$ cat config.mk
export PLATFORM = asap7
export DESIGN_NAME = sync_fiford_arb_flat
export DESIGN_NICKNAME = d
export VERILOG_FILES = /design/src/rtl/sync_fiford_arb_if.sv /design/src/rtl/sync_fiford_arb.sv /design/src/flat_wrapper.sv
export SDC_FILE = /design/constraint.sdc
export NUM_CORES = 1
export LEC_CHECK = 0
export ABC_AREA = 1
export BUFFER_PORTS_ARGS = -buffer_cell BUFx2_ASAP7_75t_R
export CORE_MARGIN = 0.5
export CORE_UTILIZATION = 51
export CORNER = BC
export DETAILED_ROUTE_END_ITERATION = 7
export GPL_TIMING_DRIVEN = 0
export PLACE_DENSITY = 0.83
export SYNTH_ARGS = -nofsm -noshare
export SYNTH_HDL_FRONTEND = slang
export SYNTH_SLANG_ARGS = --single-unit
$ cat constraint.sdc
# times in ps, capacitances in fF
create_clock -name rclk -period 240 [get_ports rclk]
set_input_delay 12 -clock rclk [delete_from_list [all_inputs] [get_ports rclk]]
set_output_delay 12 -clock rclk [all_outputs]
set_load 0.5 [all_outputs]
$ cat src/rtl/sync_fiford_arb_if.sv
// Consumer/FIFO-side bundle of the round-robin read-port arbiter.
// The master drives requests and FIFO status; the slave (arbiter) drives grants.
interface sync_fiford_arb_if #(
    parameter int NREQ = 4,
    parameter int DW   = 32
);
    logic [NREQ-1:0] req_i;
    logic            rempty_i;
    logic            ren_i;
    logic [DW-1:0]   rdata_i;
    logic            rfifo_o;
    logic [NREQ-1:0] gnt_o;
    logic [NREQ-1:0] vld_o;
    logic [DW-1:0]   rdata_o;
    logic            busy_o;

    modport master (
        output req_i, rempty_i, ren_i, rdata_i,
        input  rfifo_o, gnt_o, vld_o, rdata_o, busy_o
    );

    modport slave (
        input  req_i, rempty_i, ren_i, rdata_i,
        output rfifo_o, gnt_o, vld_o, rdata_o, busy_o
    );
endinterface

$ cat src/rtl/sync_fiford_arb.sv
// Round-robin arbiter sharing one FIFO read port between NREQ consumers,
// granting bursts of up to BURST words with one IDLE bubble between grants.
module sync_fiford_arb #(
    parameter int NREQ  = 4,
    parameter int BURST = 4,
    parameter int DW    = 32,
    parameter int CW    = 8
) (
    input  logic             rclk,
    input  logic             rst_n,
    sync_fiford_arb_if.slave bus
);
    localparam int PW = $clog2(NREQ);
    localparam logic [PW:0]     SH_ONE  = 1;
    localparam logic [NREQ-1:0] GNT_ONE = 1;

    typedef enum logic {IDLE = 1'b0, BUSY = 1'b1} state_t;

    state_t          state, next_state;
    logic [NREQ-1:0] gnt_q, vld_q;
    logic [PW-1:0]   ptr_q, gidx_q, pick_idx;
    logic [CW-1:0]   cnt_q;
    logic [2*NREQ-1:0] rot;
    logic            pick_vld, release_now;
    int              off;

    // Rotate the doubled request vector so bit 0 is the requester after ptr.
    always_comb begin
        // NOTE: every signal gets a default first so no path leaves it unassigned (no latch).
        rot      = {bus.req_i, bus.req_i} >> ({1'b0, ptr_q} + SH_ONE);
        pick_vld = |bus.req_i;
        off      = 0;
        for (int i = NREQ - 1; i >= 0; i--) begin
            if (rot[i]) off = i;
        end
        pick_idx = PW'((int'(ptr_q) + 1 + off) % NREQ);
    end

    always_comb begin
        release_now = (bus.ren_i && (cnt_q == CW'(BURST - 1)))
                   || !bus.req_i[gidx_q]
                   || (bus.rempty_i && !bus.ren_i);
    end

    always_ff @(posedge rclk or negedge rst_n) begin
        if (!rst_n) begin
            state <= IDLE;
        end else begin
            // NOTE: non-blocking assignments so every register samples pre-edge values.
            state <= next_state;
        end
    end

    always_comb begin
        next_state = state;
        case (state)
            IDLE:    if (pick_vld && !bus.rempty_i) next_state = BUSY;
            BUSY:    if (release_now) next_state = IDLE;
            default: next_state = IDLE;
        endcase
    end

    always_comb begin
        bus.rfifo_o = (state == BUSY) && bus.req_i[gidx_q];
        bus.busy_o  = (state == BUSY);
        bus.gnt_o   = gnt_q;
        bus.vld_o   = vld_q;
        bus.rdata_o = DW'(bus.rdata_i);
    end

    // Grant, pointer and burst counter; ptr keeps the last winner for rotation.
    always_ff @(posedge rclk or negedge rst_n) begin
        if (!rst_n) begin
            gnt_q  <= '0;
            vld_q  <= '0;
            gidx_q <= '0;
            ptr_q  <= PW'(NREQ - 1);
            cnt_q  <= '0;
        end else begin
            vld_q <= bus.ren_i ? gnt_q : '0;
            if (state == IDLE) begin
                if (next_state == BUSY) begin
                    gnt_q  <= GNT_ONE << pick_idx;
                    gidx_q <= pick_idx;
                    cnt_q  <= '0;
                end
            end else if (release_now) begin
                gnt_q <= '0;
                ptr_q <= gidx_q;
                cnt_q <= '0;
            end else if (bus.ren_i) begin
                cnt_q <= cnt_q + CW'(1);
            end
        end
    end
endmodule

$ cat src/flat_wrapper.sv
// flat-port wrapper written by rule: the top's interface ports become plain ports
module sync_fiford_arb_flat 
#(
    parameter int NREQ  = 4,
    parameter int BURST = 4,
    parameter int DW    = 32,
    parameter int CW    = 8
)
  (rclk, rst_n, bus_req_i, bus_rempty_i, bus_ren_i, bus_rdata_i, bus_rfifo_o, bus_gnt_o, bus_vld_o, bus_rdata_o, bus_busy_o);
  sync_fiford_arb_if #(.NREQ(NREQ), .DW(DW)) bus_i ();
  input  logic rclk;
  input  logic rst_n;
  input wire logic [$bits(bus_i.req_i)-1:0] bus_req_i;
  input wire logic [$bits(bus_i.rempty_i)-1:0] bus_rempty_i;
  input wire logic [$bits(bus_i.ren_i)-1:0] bus_ren_i;
  input wire logic [$bits(bus_i.rdata_i)-1:0] bus_rdata_i;
  output wire logic [$bits(bus_i.rfifo_o)-1:0] bus_rfifo_o;
  output wire logic [$bits(bus_i.gnt_o)-1:0] bus_gnt_o;
  output wire logic [$bits(bus_i.vld_o)-1:0] bus_vld_o;
  output wire logic [$bits(bus_i.rdata_o)-1:0] bus_rdata_o;
  output wire logic [$bits(bus_i.busy_o)-1:0] bus_busy_o;
  assign bus_i.req_i = bus_req_i;
  assign bus_i.rempty_i = bus_rempty_i;
  assign bus_i.ren_i = bus_ren_i;
  assign bus_i.rdata_i = bus_rdata_i;
  assign bus_rfifo_o = bus_i.rfifo_o;
  assign bus_gnt_o = bus_i.gnt_o;
  assign bus_vld_o = bus_i.vld_o;
  assign bus_rdata_o = bus_i.rdata_o;
  assign bus_busy_o = bus_i.busy_o;
  sync_fiford_arb #(.NREQ(NREQ), .BURST(BURST), .DW(DW), .CW(CW)) u_core (.rclk(rclk), .rst_n(rst_n), .bus(bus_i));
endmodule
$ cat asap7_excerpts/config.mk
# From asap7/config.mk (excerpt)
# A value set with ?= is a default, which the design's own settings replace.
export DONT_USE_CELLS          = *x1p*_ASAP7* *xp*_ASAP7*
export DONT_USE_CELLS          += SDF* ICG*
export PLACE_DENSITY ?= 0.60
export MIN_ROUTING_LAYER       ?= M2
export MIN_CLK_ROUTING_LAYER   ?= M4
export MAX_ROUTING_LAYER       ?= M7
$ cat asap7_excerpts/tech.lef
# From asap7/lef/asap7_tech_1x_201209.lef (excerpt)
LAYER M2
  TYPE ROUTING ;
  DIRECTION HORIZONTAL ;
  WIDTH 0.018 ;
  PITCH 0.045 0.036 ;
END M2
LAYER M3
  TYPE ROUTING ;
  DIRECTION VERTICAL ;
  PITCH 0.036 ;
  WIDTH 0.018 ;
END M3
LAYER M4
  TYPE ROUTING ;
  DIRECTION HORIZONTAL ;
  PITCH 0.048 ;
  WIDTH 0.024 ;
END M4
LAYER M5
  TYPE ROUTING ;
  DIRECTION VERTICAL ;
  PITCH 0.048 ;
  WIDTH 0.024 ;
END M5
LAYER M6
  TYPE ROUTING ;
  DIRECTION HORIZONTAL ;
  PITCH 0.064 ;
  WIDTH 0.032 ;
END M6
LAYER M7
  TYPE ROUTING ;
  DIRECTION VERTICAL ;
  PITCH 0.064 ;
  WIDTH 0.032 ;
  TYPE ROUTING ;
  DIRECTION VERTICAL ;
END M7
# From asap7/lef/asap7sc7p5t_28_R_1x_220121a.lef (excerpt)
SITE asap7sc7p5t
  CLASS CORE ;
  SIZE 0.054 BY 0.270 ;
END asap7sc7p5t
$ cat asap7_excerpts/setRC.tcl
# From asap7/setRC.tcl (excerpt)
# Resistance in kohm and capacitance in fF, per um of wire. Final timing uses extracted values instead.
set_layer_rc -layer M2 -resistance 4.62311E-02 -capacitance 1.84542E-01
set_layer_rc -layer M3 -resistance 3.63251E-02 -capacitance 1.53955E-01
set_layer_rc -layer M4 -resistance 2.03083E-02 -capacitance 1.89434E-01
set_layer_rc -layer M5 -resistance 1.93005E-02 -capacitance 1.71593E-01
set_layer_rc -layer M6 -resistance 1.18619E-02 -capacitance 1.76146E-01
set_layer_rc -layer M7 -resistance 1.25311E-02 -capacitance 1.47030E-01
set_wire_rc -signal -resistance 3.23151E-02 -capacitance 1.73323E-01
set_wire_rc -clock -resistance 5.13971E-02 -capacitance 1.44549E-01
$ cat asap7_excerpts/cells.lib
/* Excerpt of the cell library that the flow read, with its values unchanged. It holds, for a
   selection of cell families, the type with the most total area after synthesis (run 1). Some cells
   of the worst setup path after layout (run 1) are included. Some of that path's arcs have their
   delay table, with only the index points near the path's slews and loads. Further tables are
   examples, with their first few index points only. Units and nominal conditions, the same in each
   file, are given once. Everything else is left out. */
/* asap7/lib/NLDM/asap7sc7p5t_AO_RVT_FF_nldm_211120.lib.gz */
library (asap7sc7p5t_AO_RVT_FF_nldm_211120) {
  delay_model : table_lookup;
  capacitive_load_unit (1,ff);
  leakage_power_unit : "1pW";
  time_unit : "1ps";
  voltage_unit : "1V";
  input_threshold_pct_fall : 50;
  input_threshold_pct_rise : 50;
  nom_temperature : 0;
  nom_voltage : 0.77;
  output_threshold_pct_fall : 50;
  output_threshold_pct_rise : 50;
  slew_lower_threshold_pct_fall : 10;
  slew_lower_threshold_pct_rise : 10;
  slew_upper_threshold_pct_fall : 90;
  slew_upper_threshold_pct_rise : 90;
  operating_conditions (PVT_0P77V_0C) {
    process : 1;
    temperature : 0;
    voltage : 0.77;
  }
  lu_table_template (delay_template_7x7_x1) {
    variable_1 : input_net_transition;
    variable_2 : total_output_net_capacitance;
  }
  cell (AOI21x1_ASAP7_75t_R) {
    area : 0.11664;
    leakage_power () {
      value : 80.7926;
    }
    pin (Y) {
      direction : output;
      function : "(!A1 * !B) + (!A2 * !B)";
      max_capacitance : 23.04;
      timing () {
        related_pin : "A2";
        timing_sense : negative_unate;
        timing_type : combinational;
        cell_rise (delay_template_7x7_x1) {
          index_1 ("20, 40");
          index_2 ("1.44, 2.88, 5.76");
          values ( \
            "12.7651, 16.7629, 24.143", \
            "15.8286, 20.4805, 28.7235" \
          );
        }
      }
    }
    pin (A1) {
      direction : input;
      capacitance : 1.23979;
    }
    pin (A2) {
      direction : input;
      capacitance : 1.08977;
    }
    pin (B) {
      direction : input;
      capacitance : 1.24162;
    }
  }
}
/* asap7/lib/NLDM/asap7sc7p5t_INVBUF_RVT_FF_nldm_220122.lib.gz */
library (asap7sc7p5t_INVBUF_RVT_FF_nldm_211120) {
  lu_table_template (delay_template_7x7_x1) {
    variable_1 : input_net_transition;
    variable_2 : total_output_net_capacitance;
  }
  cell (BUFx2_ASAP7_75t_R) {
    area : 0.0729;
    leakage_power () {
      value : 86.9786;
    }
    pin (Y) {
      direction : output;
      function : "A";
      max_capacitance : 92.16;
    }
    pin (A) {
      direction : input;
      capacitance : 0.577042;
    }
  }
  cell (BUFx6f_ASAP7_75t_R) {
    area : 0.1458;
    pin (Y) {
      direction : output;
      function : "A";
      max_capacitance : 184.32;
      timing () {
        related_pin : "A";
        timing_sense : positive_unate;
        timing_type : combinational;
        cell_fall (delay_template_7x7_x1) {
          index_1 ("20, 40");
          index_2 ("11.52, 23.04, 46.08");
          values ( \
            "20.795, 25.6444, 34.9128", \
            "25.426, 30.38, 39.6808" \
          );
        }
      }
    }
    pin (A) {
      direction : input;
      capacitance : 1.33316;
    }
  }
  cell (INVx3_ASAP7_75t_R) {
    area : 0.0729;
    pin (Y) {
      direction : output;
      function : "!A";
      max_capacitance : 92.16;
      timing () {
        related_pin : "A";
        timing_sense : negative_unate;
        timing_type : combinational;
        cell_rise (delay_template_7x7_x1) {
          index_1 ("20, 40, 80");
          index_2 ("1.44, 2.88");
          values ( \
            "7.22276, 9.47072", \
            "9.57215, 12.661", \
            "12.9264, 17.0005" \
          );
        }
      }
    }
    pin (A) {
      direction : input;
      capacitance : 1.95945;
    }
  }
}
/* asap7/lib/NLDM/asap7sc7p5t_OA_RVT_FF_nldm_211120.lib.gz */
library (asap7sc7p5t_OA_RVT_FF_nldm_211120) {
  lu_table_template (delay_template_7x7_x1) {
    variable_1 : input_net_transition;
    variable_2 : total_output_net_capacitance;
  }
  cell (OAI21x1_ASAP7_75t_R) {
    area : 0.11664;
    leakage_power () {
      value : 91.5746;
    }
    pin (Y) {
      direction : output;
      function : "(!A1 * !A2) + (!B)";
      max_capacitance : 46.08;
      timing () {
        related_pin : "A1";
        timing_sense : negative_unate;
        timing_type : combinational;
        cell_fall (delay_template_7x7_x1) {
          index_1 ("10, 20, 40");
          index_2 ("1.44, 2.88, 5.76");
          values ( \
            "8.20331, 11.2231, 17.0461", \
            "9.48916, 12.9308, 18.9553", \
            "11.4134, 15.4485, 22.4005" \
          );
        }
      }
    }
    pin (A1) {
      direction : input;
      capacitance : 1.23921;
    }
    pin (A2) {
      direction : input;
      capacitance : 1.07892;
    }
    pin (B) {
      direction : input;
      capacitance : 1.37889;
    }
  }
}
/* asap7/lib/NLDM/asap7sc7p5t_SIMPLE_RVT_FF_nldm_211120.lib.gz */
library (asap7sc7p5t_SIMPLE_RVT_FF_nldm_250407) {
  lu_table_template (delay_template_7x7) {
    variable_1 : input_net_transition;
    variable_2 : total_output_net_capacitance;
  }
  cell (NAND2x1_ASAP7_75t_R) {
    area : 0.08748;
    cell_leakage_power : 73.0228;
    leakage_power () {
      value : 73.0228;
    }
    pin (Y) {
      direction : output;
      function : "(!A) + (!B)";
      max_capacitance : 46.08;
      timing () {
        related_pin : "A";
        timing_sense : negative_unate;
        timing_type : combinational;
        cell_rise (delay_template_7x7) {
          index_1 ("10, 20");
          index_2 ("1.44, 2.88");
          values ( \
            "11.4082, 15.3268", \
            "14.6909, 18.764" \
          );
        }
      }
    }
    pin (A) {
      direction : input;
      capacitance : 1.07898;
    }
    pin (B) {
      direction : input;
      capacitance : 1.08055;
    }
  }
}
/* asap7/lib/NLDM/asap7sc7p5t_SEQ_RVT_FF_nldm_220123.lib */
library (asap7sc7p5t_SEQ_RVT_FF_nldm_220123) {
  power_lut_template (passive_power_template_7x1) {
    variable_1 : input_transition_time;
  }
  cell (DFFASRHQNx1_ASAP7_75t_R) {
    area : 0.37908;
    leakage_power () {
      value : 190.671;
    }
    pin (QN) {
      direction : output;
      function : "IQN";
      max_capacitance : 46.08;
    }
    pin (CLK) {
      direction : input;
      capacitance : 0.503152;
      internal_power () {
        when : "(!D * !RESETN * !SETN * !QN)";
        rise_power (passive_power_template_7x1) {
          index_1 ("5, 10");
          values ( \
            "0.3345, 0.32966" \
          );
        }
      }
    }
    pin (D) {
      direction : input;
      capacitance : 0.623429;
    }
    pin (RESETN) {
      direction : input;
      capacitance : 0.802909;
    }
    pin (SETN) {
      direction : input;
      capacitance : 1.16446;
    }
    ff (IQN,IQNN) {
      clear : "!SETN";
      clocked_on : "CLK";
      next_state : "!D";
      preset : "!RESETN";
    }
  }
}
# Word-level counts from Yosys, hierarchy flattened
# Index checks and enable logic that the tools add are counted.
# op_classes
add_sub_neg	4
n_lt_le_gt_ge	1
eq_ne	3
shifts	2
n_mux	17
bitwise_logic	1
reduce_logical	15
# op_table
operator	count
8-bit two-way mux	4
4-bit two-way mux	4
8-bit by 1-bit adder with 8-bit output (second input constant)	1
8-bit by 2-bit == test with 1-bit output (second input constant)	1
2-bit two-way mux	4
2-bit AND reduction	4
8-bit by 3-bit right shift with 4-bit output	1
1-bit logical AND	4
4-bit OR reduction	1
1-bit by 2-bit << shifter with 4-bit output (first input constant)	1
2-bit by 1-bit adder with 3-bit output (second input constant)	1
1-bit zero test	3
2-bit by 3-bit < comparator with 1-bit output (second input constant)	1
1-bit two-way mux	3
3-bit inequality test (second input constant)	1
2-bit by 1-bit adder with 2-bit output (second input constant)	1
2-bit adder	1
1-bit binary-select mux with 2-bit select	1
1-bit logical OR	2
2-bit inequality test (second input constant)	1
1-bit one-hot mux with 2 select lines	1
2-bit nonzero test	1
1-bit inverter	1
# totals
regBits	21
inputBits	40
output_inout_bits	42
word_cells	49

# Logic depth before layout (Yosys ltp)
# Gate-level depths: netlist (run 1).
# depth
ltp_word	10
mapped_depth	10
mapped_depth_nobuf	10

# Worst setup path before layout (run 1)
# OpenSTA, ideal clock, no wires.
# synth_timing
kind	reg-to-reg
from	register u_core.ptr_q[0]
to	register u_core.gnt_q[3] (netlist: u_core.bus.gnt_o[3])
setup_time_ps	15.2
arrival_time_ps	184.6
required_time_ps	224.8
slack_ps	40.2
stages_incl_launch_ff	11
n_path_buf	1
synth_period_minus_slack_ps	199.8
cell_sequence	DFFASRHQNx1 BUFx6f NAND2x1 AOI21x1 NOR2x2 NAND2x2 INVx3 OAI21x1 AOI21x1 OAI21x1 OAI21x1
# synth_via
elab_chain_len	10
elab_cells_between_ends	11
classes_between	add/sub: 3; shift: 2; mux: 6
# synth_lines
element	line	source
start: declaration	sync_fiford_arb.sv:21	logic [PW-1:0] ptr_q, gidx_q, pick_idx;
start signal: assignment	sync_fiford_arb.sv:77	ptr_q <= PW'(NREQ - 1);
start signal: assignment	sync_fiford_arb.sv:89	ptr_q <= gidx_q;
2-bit by 1-bit adder with 3-bit output	sync_fiford_arb.sv:30	rot = {bus.req_i, bus.req_i} >> ({1'b0, ptr_q} + SH_ONE);
8-bit by 3-bit right shift with 4-bit output	sync_fiford_arb.sv:30	
2-bit two-way mux (4 in a row)	sync_fiford_arb.sv:34	if (rot[i]) off = i;
2-bit adder (*)	sync_fiford_arb.sv:36	pick_idx = PW'((int'(ptr_q) + 1 + off) % NREQ);
1-bit by 2-bit << shifter with 4-bit output (*)	sync_fiford_arb.sv:83	gnt_q <= GNT_ONE << pick_idx;
4-bit two-way mux (*)	sync_fiford_arb.sv:82	if (next_state == BUSY) begin
4-bit two-way mux (*)	sync_fiford_arb.sv:81	if (state == IDLE) begin
end signal: assignment	sync_fiford_arb.sv:83	
end: declaration	sync_fiford_arb.sv:20	logic [NREQ-1:0] gnt_q, vld_q;
# Mark *: on every way between the ends. The rest lies on a longest branch, timed or not. The select of a mux whose other input is x is not followed.
# A chain may end at the register's enable or synchronous reset.

# Worst setup path in the final report (run 1)
# layout_timing
from	register u_core.ptr_q[0]
to	register u_core.gnt_q[2] (netlist: u_core.bus.gnt_o[2])
# Same word-level chain as after synthesis.

# The excerpt's cells in the synthesized netlist (run 1)
# synth_cells_by_type
cell_type	count	area_um2
DFFASRHQNx1	21	7.961
OAI21x1	35	4.082
NAND2x1	30	2.624
BUFx2	32	2.333
AOI21x1	14	1.633
BUFx6f	2	0.292
INVx3	2	0.146
other types (22)	88	8.223
all cells	224	27.294

# Worst setup path after layout (run 1), arc by arc
# Extracted parasitics: loads include the wires, and delays are computed at the effective capacitance, not at the whole load.
# layout_launch
kind	reg-to-reg
launch_clk_at_ps	34.2
# layout_arcs
cell_type	pins	edges	wire_delay_in_ps	in_slew_ps	load_cap_fF	cell_delay_ps
DFFASRHQNx1	CLK->QN	rise->fall	0.0	25.0	3.98	55.7
BUFx6f	A->Y	fall->fall	0.3	33.4	12.76	23.9
NAND2x1	A->Y	fall->rise	1.4	16.4	2.57	16.6
AOI21x1	A1->Y	rise->fall	0.2	21.7	2.38	14.2
NOR2x2	B->Y	fall->rise	0.2	18.1	3.57	12.6
NAND2x2	B->Y	rise->fall	0.2	16.6	6.35	13.4
INVx3	A->Y	fall->rise	0.5	20.2	2.69	9.1
OAI21x1	A1->Y	rise->fall	0.2	11.0	3.84	13.2
AOI21x1	A2->Y	fall->rise	0.4	22.9	2.71	16.7
OAI21x1	A1->Y	rise->fall	0.2	22.9	2.41	12.1
OAI21x1	A2->Y	fall->rise	0.2	24.3	0.80	11.4
# layout_path_end
arrival_time_ps	236.9
required_time_ps	261.1
slack_ps	24.2

==> results of run 1 <==
-- repair_timing --
item,4_1_cts,5_1_grt
endpoints found under the setup margin,0,0
hold buffers,4,0
hold endpoints to repair,21,0
-- through the flow --
step | cells | worst slack, ps | util | hold WS [ps]
finish | 353 | 24.2 | 0.666 | 1.98
global route | 353 | 15.9 | 0.666 | 1.70
CTS | 353 | 24.9 | 0.666 | 2.14
detailed placement | 345 | 29.7 | 0.655 | 23.0
global placement | 345 | 31.2 | 0.655 | 23.1
floorplan | 244 | 40.2 | - | -13.8
-- cell type report --
type | count | area, µm² | share of cell area
Tap cell | 52 | 1.52 | 0.0448
Timing Repair Buffer | 53 | 3.86 | 0.114
Buffer | 37 | 3.06 | 0.0905
Inverter | 32 | 1.65 | 0.0487
Sequential cell | 21 | 7.96 | 0.235
Tie cell | 21 | 0.919 | 0.0271
Multi-Input combinational cell | 133 | 14.6 | 0.431
Clock buffer | 4 | 0.292 | 0.00862
-- critical path, delay by kind of cell (launching register included) --
kind,cells,cell delay [ps]
DFF,1,56
buffers and inverters,2,33
and+or+nand+nor,3,43
AOI/OAI and AO/OA,5,68
-- sequential cells by signal, summed over array words and instances (netlist names) --
signal and cells:
u_core.ptr_q 2, u_core.gidx_q 2, u_core.bus.vld_o 4, u_core.bus.gnt_o 4, u_core.cnt_q 8, u_core.bus.busy_o 1
-- power by group --
part | switching [W] | leakage [nW] | internal, W
Sequential | 0.0000287 | 2.20 | 0.000137
Clock | 0.0000381 | 0.174 | 0.0000223
Combinational | 0.000398 | 15.1 | 0.000227
Total | 0.000465 | 17.5 | 0.000387
-- path summary, 6_finish.rpt --
kind                            cells after the start                  end                 from  slack, ps
worst max-delay path                               10  u_core.bus.gnt_o[2]      u_core.ptr_q[0]         24
worst min-delay path                                3  u_core.bus.vld_o[3]            bus_ren_i          2
worst max register to register                     10  u_core.bus.gnt_o[2]      u_core.ptr_q[0]         24
worst min register to register                      1  u_core.bus.vld_o[3]  u_core.bus.gnt_o[3]         40
max in group asynchronous                           5  u_core.bus.vld_o[1]                rst_n        190
min in group asynchronous                           4      u_core.ptr_q[0]                rst_n          2
-- cells in the mapped netlist --
master        n
OAI21x1      35
BUFx2        32
NAND2x1      30
INVx1        24
DFFASRHQNx1  21
NOR2x1       17
AOI21x1      14
XOR2x2        7
AO21x1        6
AND3x1        4
INVx2         3
NAND2x2       3
NAND3x1       3
NOR2x2        3
AND2x2        2
AND2x4        2
BUFx3         2
BUFx6f        2
INVx3         2
INVx4         2
OA21x2        2
AND4x1        1
BUFx12f       1
INVx5         1
NAND3x2       1
OAI22x1       1
OR2x2         1
OR4x1         1
TIEHIx1       1
-- metal layers --
metal | up-vias | global-route usage | routed length, µm
M3 | 114 | 0.172 | 218
M6 | 0 | 0 | 0
M1 | 804 | - | -
M5 | 0 | 0.0269 | 19
M2 | 991 | 0.180 | 156
M4 | 33 | 0.0287 | 49
M7 | - | 0 | 0
-- cells by family (layout without fill, tap and decap cells) --
kind of cell	after synthesis	after routing	share of synthesized area
compound gates	58	58	0.241
buf+inv	69	126	0.173
other cells	1	21	0.00160
flops	21	21	0.292
simple gates	68	68	0.252
xor+xnor	7	7	0.0411
==> metrics.txt, run 1 <==
fin crit share=0.899; top cell type's share of synthesized area=0.292; die height=8.32 µm; post-place instance area=33.3 µm²; setup_tns=0 ps; first-pass GRT wire length=747 µm; Final Setup Violations=0; Die ar.=around 69 µm²; Synth Cell Area=27.3 µm²; row cnt=26; CP peak stage delay=56 ps; Max Clk Rate=4.63 GHz; Final Hold Vio Count=0; Period minus WS final=about 220 ps; Cell Pwr Density=25200 nW/µm²; IO Pins=82; Die Span X=approximately 8.3 µm; DRT iter0 DRCs=10; routability cong.=0.505; most frequent cells in the layout=BUFx2, OAI21x1, NAND2x1; Hold Crit Class=input pin to flop; Nets=342; Clock Path Buffers=2; kind of critical path=flop to flop; Pwr Total=approximately 0.00085 W; post-DR vias/cell=5.50; Lkg Pwr=17.5 nW; largest area contributor in the netlist=DFFASRHQNx1; fin. max-slew vios=0; Routed Antenna Nets=0; CP max FO=10; CTS tree=built; number of synthesized register bits=21; Initial Util=0.537; htree depth=1; post-route cell area=33.8 µm²; Residual DRC=0; Worst Tran Pin Value=62.0 ps; HPWL after DPL=about 380 µm; CTS Buf Count=3; sequential-to-total area share from yosys stat=0.292; Yosys warnings=1; CP max stage cell=DFFASRHQNx1; RSZ-0062 raised after global routing=no; DR WL/cell=1.26 µm; vias in the first global route=1895; fillcell total=302; cells after synthesis=224; count of cell types in the netlist=29; postcts setup bufs=0; diodes inserted=0; Clk pin slew, worst setup/hold paths=25 ps; area of the core=50.8 µm²; CP Launch Type=flop; share of post-route cells with drive strength above 1=0.409; CP Cell Sequence=BUFx6f > NAND2x1 > AOI21x1 > NOR2x2 > NAND2x2 > INVx3 > OAI21x1 > AOI21x1 > OAI21x1 > OAI21x1; Fin Clk Skew=2.95 ps; Vias=1942; DRT Wirelength=444 µm; CTS Root Cell=BUFx2; Critical Path AT=237 ps; WP data required=261 ps; I/O Buffers=49; Mapped Avg Cell Area=0.122 µm²; max cap viols=0; synth top area cells=DFFASRHQNx1, OAI21x1, NAND2x1, BUFx2, AOI21x1; peak supply drop=5740 µV; pin count of the biggest net entering global routing=20; Synth-to-Final Area Change=24.0%; leading cell type in the layout, fill and taps excluded=BUFx2; endpoint class of the critical path=flop; aggregate global routing overflow=0; outcome=complete, no violations; Worst-Skew Late Latency=34 ps; drt pass-1 iters=2; # resized after CTS=0; Most Frequent Cell on Critical Path=OAI21x1; GRT Util Overall=0.0840; clock sinks=21; max_slew headroom=0.806
Note: power is estimated with default switching activity, not from simulation.
==> inputs of run 2 (changes only) <==
--- a/config.mk
+++ b/config.mk
@@ -7,7 +7,7 @@
 export LEC_CHECK = 0
 export ABC_AREA = 1
 export BUFFER_PORTS_ARGS = -buffer_cell BUFx2_ASAP7_75t_R
-export CORE_MARGIN = 0.5
+export CORE_MARGIN = 1
 export CORE_UTILIZATION = 51
 export CORNER = BC
 export DETAILED_ROUTE_END_ITERATION = 7
==> run 2 against run 1 <==
Net effect:
- sequential power hardly changed
- fmax hardly changed
- combinational power hardly changed
- flip-flop and latch count stayed put
- cell count is 0.28% higher
- utilization is 0.46 points higher
- register-to-register slack hardly changed
==> metrics.txt, run 2 (synthesis results as in run 1) <==
kind of critical path=flop to flop; Initial Util=0.537 (unchanged); CTS Buf Count=3 (unchanged); Final Hold Vio Count=0 (unchanged); post-DR vias/cell=5.69 (+3.5%); Synth-to-Final Area Change=24.8%; WP data required=262 ps (about the same); Die Span X=9.32 µm (+12%); # resized after CTS=0 (unchanged); worst hold slack=1.27 ps (-0.710 ps); M2 Wirelength=182 µm (+17%); Residual DRC=0 (unchanged); vias in the first global route=1938 (+2.3%); area of the core=50.8 µm² (unchanged); fin. max-slew vios=0 (unchanged); CP Launch Type=flop; crit path launch=u_core.ptr_q[0]; DRT Wirelength=506 µm (+14%); CP max FO=10 (unchanged); Max Clk Rate=4.63 GHz (about the same); CTS Root Cell=BUFx2; share of post-route cells with drive strength above 1=0.411 (+0.00196); Critical Path AT=238 ps (about the same); CTS tree=built; HPWL after DPL=418 µm (+11%); pin count of the biggest net entering global routing=20 (unchanged); Clk pin slew, worst setup/hold paths=27 ps (+2 ps); Clock Path Buffers=2 (unchanged); aggregate global routing overflow=0 (unchanged); endpoint class of the critical path=flop; WL M4=56 µm (+14%); IO Pins=82 (unchanged); Reg-to-Reg Start=u_core.ptr_q[0]; Cell Pwr Density=25700 nW/µm² (+2.2%); htree depth=1 (unchanged); Nets=343 (+0.29%); top routing layer in use=M5; Die ar.=86.8 µm² (+25%); I/O Buffers=49 (unchanged); leading cell type in the layout, fill and taps excluded=BUFx2; first-pass GRT wire length=833 µm (+12%); RSZ-0062 raised after global routing=no; drt pass-1 iters=2 (unchanged); Fin Clk Skew=3.08 ps (+0.133 ps); setup_tns=0 ps (unchanged); count of hold-fix buffers inserted at cts=5 (+1); max cap viols=0 (unchanged); DR WL/cell=1.43 µm (+14%); die height=9.32 µm (+12%); routability cong.=0.513 (+1.6%); peak supply drop=6090 µV (+6.2%); max reg flops=8 (unchanged); Period minus WS final=216 ps (+0.00850 ps); GRT Util Overall=0.0736 (-0.0104); Hold Crit Class=input pin to async pin; Lkg Pwr=17.7 nW (+1.3%); diodes inserted=0 (unchanged); DRT iter0 DRCs=29 (+19); Biggest register=u_core.cnt_q; Final Setup Violations=0 (unchanged); fin crit share=0.899 (about the same); row cnt=26 (unchanged); Routed Antenna Nets=0 (unchanged); clock sinks=21 (unchanged); M3 WL=235 µm (+7.8%); Worst Tran Pin Value=63.4 ps (+1.41 ps); most frequent cells in the layout=BUFx2, OAI21x1, NAND2x1; Vias=2015 (+3.8%); max_slew headroom=0.802 (-0.00440); Worst-Skew Late Latency=35 ps (about the same); postcts setup bufs=0 (unchanged); outcome=complete, no violations
-- run 2: final timing paths --
check                                      end  slack (ps)  depth (start not counted)
hold reg to reg            u_core.bus.vld_o[0]          39                          1
hold / removal                 u_core.ptr_q[0]           1                          4
max in group asynchronous     u_core.gidx_q[1]         190                          5
setup / recovery           u_core.bus.gnt_o[2]          24                         10
setup reg to reg           u_core.bus.gnt_o[2]          24                         10
min in group rclk            u_core.bus.busy_o          10                          4
-- run 2: worst max-delay path, cell delays in order, from the launching register on --
cell and delay, ps:
DFFASRHQNx1 56, BUFx6f 24, NOR2x1 15, OAI21x1 12, NAND2x2 15, INVx3 9, NAND2x1 13, OAI21x1 15
AOI21x1 17, OAI21x1 12, OAI21x1 12
-- run 2: final cells by class --
type	count	area [µm²]
Fill cell	286	16.7
Multi-Input combinational cell	133	14.6
Sequential cell	21	7.96
Timing Repair Buffer	54	3.94
Buffer	37	3.06
Inverter	32	1.65
Tap cell	52	1.52
Tie cell	21	0.919
Clock buffer	4	0.452
-- run 2: routing by layer --
metal | vias up | global-route usage
M3 | 128 | 0.144
M4 | 38 | 0.0291
M1 | 806 | -
M6 | 0 | 0
M2 | 1043 | 0.155
M5 | 0 | 0.0328
M7 | - | 0
-- run 2: where the power goes --
group          total (W)  switching (W)  internal (W)
Sequential      0.000166      0.0000288      0.000137
Clock          0.0000866      0.0000414     0.0000452
Combinational   0.000624       0.000397      0.000228
-- run 2: through the flow --
| step | area (µm²) | cells | setup slack (ps) | power, W | utilization |
|---|---|---|---|---|---|
| finish | 34.1 | 354 | 24.2 | 0.000877 | 0.671 |
| global route | 34.1 | 354 | 17.4 | 0.000913 | 0.671 |
| CTS | 34.1 | 354 | 25.7 | 0.000882 | 0.671 |
| detailed placement | 33.3 | 345 | 30.1 | 0.000794 | 0.655 |
| global placement | 33.3 | 345 | 31.6 | 0.000790 | 0.655 |
| floorplan | 28.2 | 244 | 40.2 | 0.000718 | - |
==> inputs of run 3 (changes only) <==
--- a/config.mk
+++ b/config.mk
@@ -7,7 +7,6 @@
 export LEC_CHECK = 0
 export ABC_AREA = 1
 export BUFFER_PORTS_ARGS = -buffer_cell BUFx2_ASAP7_75t_R
-export CORE_MARGIN = 1
 export CORE_UTILIZATION = 51
 export CORNER = BC
 export DETAILED_ROUTE_END_ITERATION = 7
==> constraint.sdc (replaced) <==
# times in ps, capacitances in fF
create_clock -name rclk -period 200 [get_ports rclk]
set_input_delay 10 -clock rclk [delete_from_list [all_inputs] [get_ports rclk]]
set_output_delay 10 -clock rclk [all_outputs]
set_load 0.5 [all_outputs]
==> run 3 against run 2 <==
Net effect:
- the flow now finishes with violations (setup timing)
- wire length increased by 4.3%
- cell count rose by 2.3%
- utilization grew 1.7 points
- sequential share of layout area fell by 0.57 points
- clock power is 20% higher
- hold slack better by 5.5 ps
- non-clock buffer count grew 8
- first-iteration DRC count decreased by 34%
- critical path depth unchanged
- clock skew rose by 0.21 ps
- worst setup slack lost 39 ps
- critical endpoint unchanged
- highest routed layer unchanged
==> metrics.txt, run 3 (synthesis results as in run 1) <==
most frequent cells in the layout=BUFx2, OAI21x1, NAND2x1; CP peak stage delay=60 ps (+4 ps); crit-path leading delay family=compound AO/OA/AOI/OAI gates; Critical Path AT=238 ps (about the same); CP Cell Sequence=BUFx6f > NOR2x1 > OAI21x1 > NAND2x2 > INVx3 > NAND2x2 > OAI21x1 > AOI21x1 > OAI21x1 > OAI21x1; CTS Root Cell=BUFx2; Period minus WS final=215 ps (-0.713 ps); Cell Pwr Density=32000 nW/µm² (+24%); post-DR vias/cell=5.66 (-0.51%); Lkg Pwr=18.4 nW (+4.1%); CP max stage cell=DFFASRHQNx1; drt pass-1 iters=4 (+2); Die ar.=86.8 µm² (unchanged); fin crit share=1.08 (+0.176); WP data required=223 ps (-40 ps); Reg-to-Reg Start=u_core.ptr_q[0]; Final Util=0.687 (+0.0166); CP Launch Type=flop; diodes inserted=0 (unchanged); Worst Tran Pin Value=62.5 ps (-0.978 ps); FF-to-FF path depth=10 (unchanged); Most Frequent Cell on Critical Path=OAI21x1; Vias=2050 (+1.7%); worst hold slack=6.77 ps (+5.51 ps); Synth-to-Final Area Change=27.9%; GRT Util Overall=0.0752 (+0.00157); Pwr Total=0.00112 W (+28%); endpoint class of the critical path=flop; RSZ-0062 raised after global routing=yes; Min-Delay Endpoint=u_core.bus.busy_o; pin count of the biggest net entering global routing=20 (unchanged); CTS Buf Count=3 (unchanged); htree depth=1 (unchanged); hold path cells=4; Hold Crit Class=input pin to flop; Final Hold Vio Count=0 (unchanged); reg2reg setup slack=-15 ps (-39 ps); Clock Path Buffers=2 (unchanged); first-pass GRT wire length=851 µm (+2.2%); I/O Buffers=49 (unchanged); Routed Antenna Nets=0 (unchanged); max_slew headroom=0.805 (+0.00306); Fin Clk Skew=3.29 ps (+0.208 ps); aggregate global routing overflow=0 (unchanged); Biggest register=u_core.cnt_q; DRT iter0 DRCs=19 (-34%); Nets=351 (+2.3%); Residual DRC=0 (unchanged); DR WL/cell=1.46 µm (+2.0%); Final WS setup=-15.1 ps (-39.3 ps); peak supply drop=8380 µV (+38%); Die Span X=9.32 µm (unchanged); die height=9.32 µm (unchanged); post-route insts no fill=362 (+2.3%); max cap viols=0 (unchanged); fin. max-slew vios=0 (unchanged); HPWL after DPL=418 µm (unchanged); CTS tree=built; leading cell type in the layout, fill and taps excluded=BUFx2; Clk pin slew, worst setup/hold paths=27 ps (about the same); clock sinks=21 (unchanged); buffers and inverters on the worst path=2 (unchanged); Place WS=-9.89 ps (-40.0 ps); vias in the first global route=1987 (+2.5%); IO Pins=82 (unchanged); Worst-Skew Late Latency=35 ps (about the same); worst r2r dst=u_core.bus.gnt_o[2]; max reg flops=8 (unchanged); row cnt=26 (unchanged); WL M4=58 µm (+3.6%); routability cong.=0.513 (unchanged); CP max FO=5 (-5); outcome=complete, but fails checks; Final Setup Violations=6 (+6); kind of critical path=flop to flop; M2 Wirelength=185 µm (+1.6%); placed cells=345 (unchanged); Initial Util=0.537 (unchanged); share of post-route cells with drive strength above 1=0.435 (+0.0249); M3 WL=253 µm (+7.7%); DRT Wirelength=528 µm (+4.3%); area of the core=50.8 µm² (unchanged); HP Start=bus_rempty_i; Max Clk Rate=4.65 GHz (+0.33%); failing checks=setup timing; fillcell total=284 (-0.70%)
[run 3: cell type report]
cell class | count | area [µm²] | area share
Sequential cell | 21 | 7.96 | 0.228
Buffer | 37 | 3.09 | 0.0885
Timing Repair Buffer | 62 | 4.62 | 0.132
Clock buffer | 4 | 0.452 | 0.0129
Inverter | 32 | 1.66 | 0.0476
Tap cell | 52 | 1.52 | 0.0434
Tie cell | 21 | 0.919 | 0.0263
Multi-Input combinational cell | 133 | 14.7 | 0.421
[run 3: metal layers]
| layer | up-vias | part of all wire | GRT usage |
|---|---|---|---|
| M1 | 822 | - | - |
| M2 | 1059 | 0.35 | 0.157 |
| M3 | 134 | 0.48 | 0.149 |
| M4 | 35 | 0.11 | 0.0291 |
| M5 | 0 | 0.059 | 0.0328 |
| M6 | 0 | 0 | 0 |
| M7 | - | 0 | 0 |
[run 3: worst max-delay path by stage]
stage / start / endpoint / slack (ps) / cells past startpoint
4_1_cts: u_core.ptr_q[0] / u_core.bus.gnt_o[2] / -13 / 9
3_3_place_gp: u_core.ptr_q[0] / u_core.bus.gnt_o[2] / -8 / 10
6_report: u_core.ptr_q[0] / u_core.bus.gnt_o[2] / -15 / 10
3_5_place_dp: u_core.ptr_q[0] / u_core.bus.gnt_o[2] / -10 / 10
2_1_floorplan: u_core.ptr_q[0] / u_core.bus.gnt_o[3] / 0.2 / 10
5_1_grt: u_core.ptr_q[0] / u_core.bus.gnt_o[2] / -21 / 10
[run 3: worst register-to-register path, delay by kind of cell, from the launching register on]
kind                   cells  stage delay (ps)
AO/OA/AOI/OAI              5               66
buffers and inverters      2               35
flip-flops                 1               60
AND/OR/NAND/NOR            3               42
[run 3: report_power, final]
part           total, W  switching [W]  internal [W]
clock          0.000104      0.0000500     0.0000542
combinational  0.000814       0.000497      0.000317
sequential     0.000201      0.0000357      0.000165
total           0.00112       0.000583      0.000536
[run 3: what timing repair did]
action / CTS / global route
gates cloned: 1 / 0
gates resized for setup: 2 / 3
endpoints found under the setup margin: 5 / 13
setup buffers: 3 / 3
pin swaps: 6 / 13
hold endpoints to repair: 25 / 0
hold buffers: 6 / 0
[run 3: per-stage QoR]
stage | instance area [µm²] | setup TNS (ps)
6_report | 34.9 | -77.0
2_1_floorplan | 28.2 | 0
5_1_grt | 34.9 | -115
4_1_cts | 34.6 | -53.1
3_3_place_gp | 33.3 | -28.2
3_5_place_dp | 33.3 | -33.7
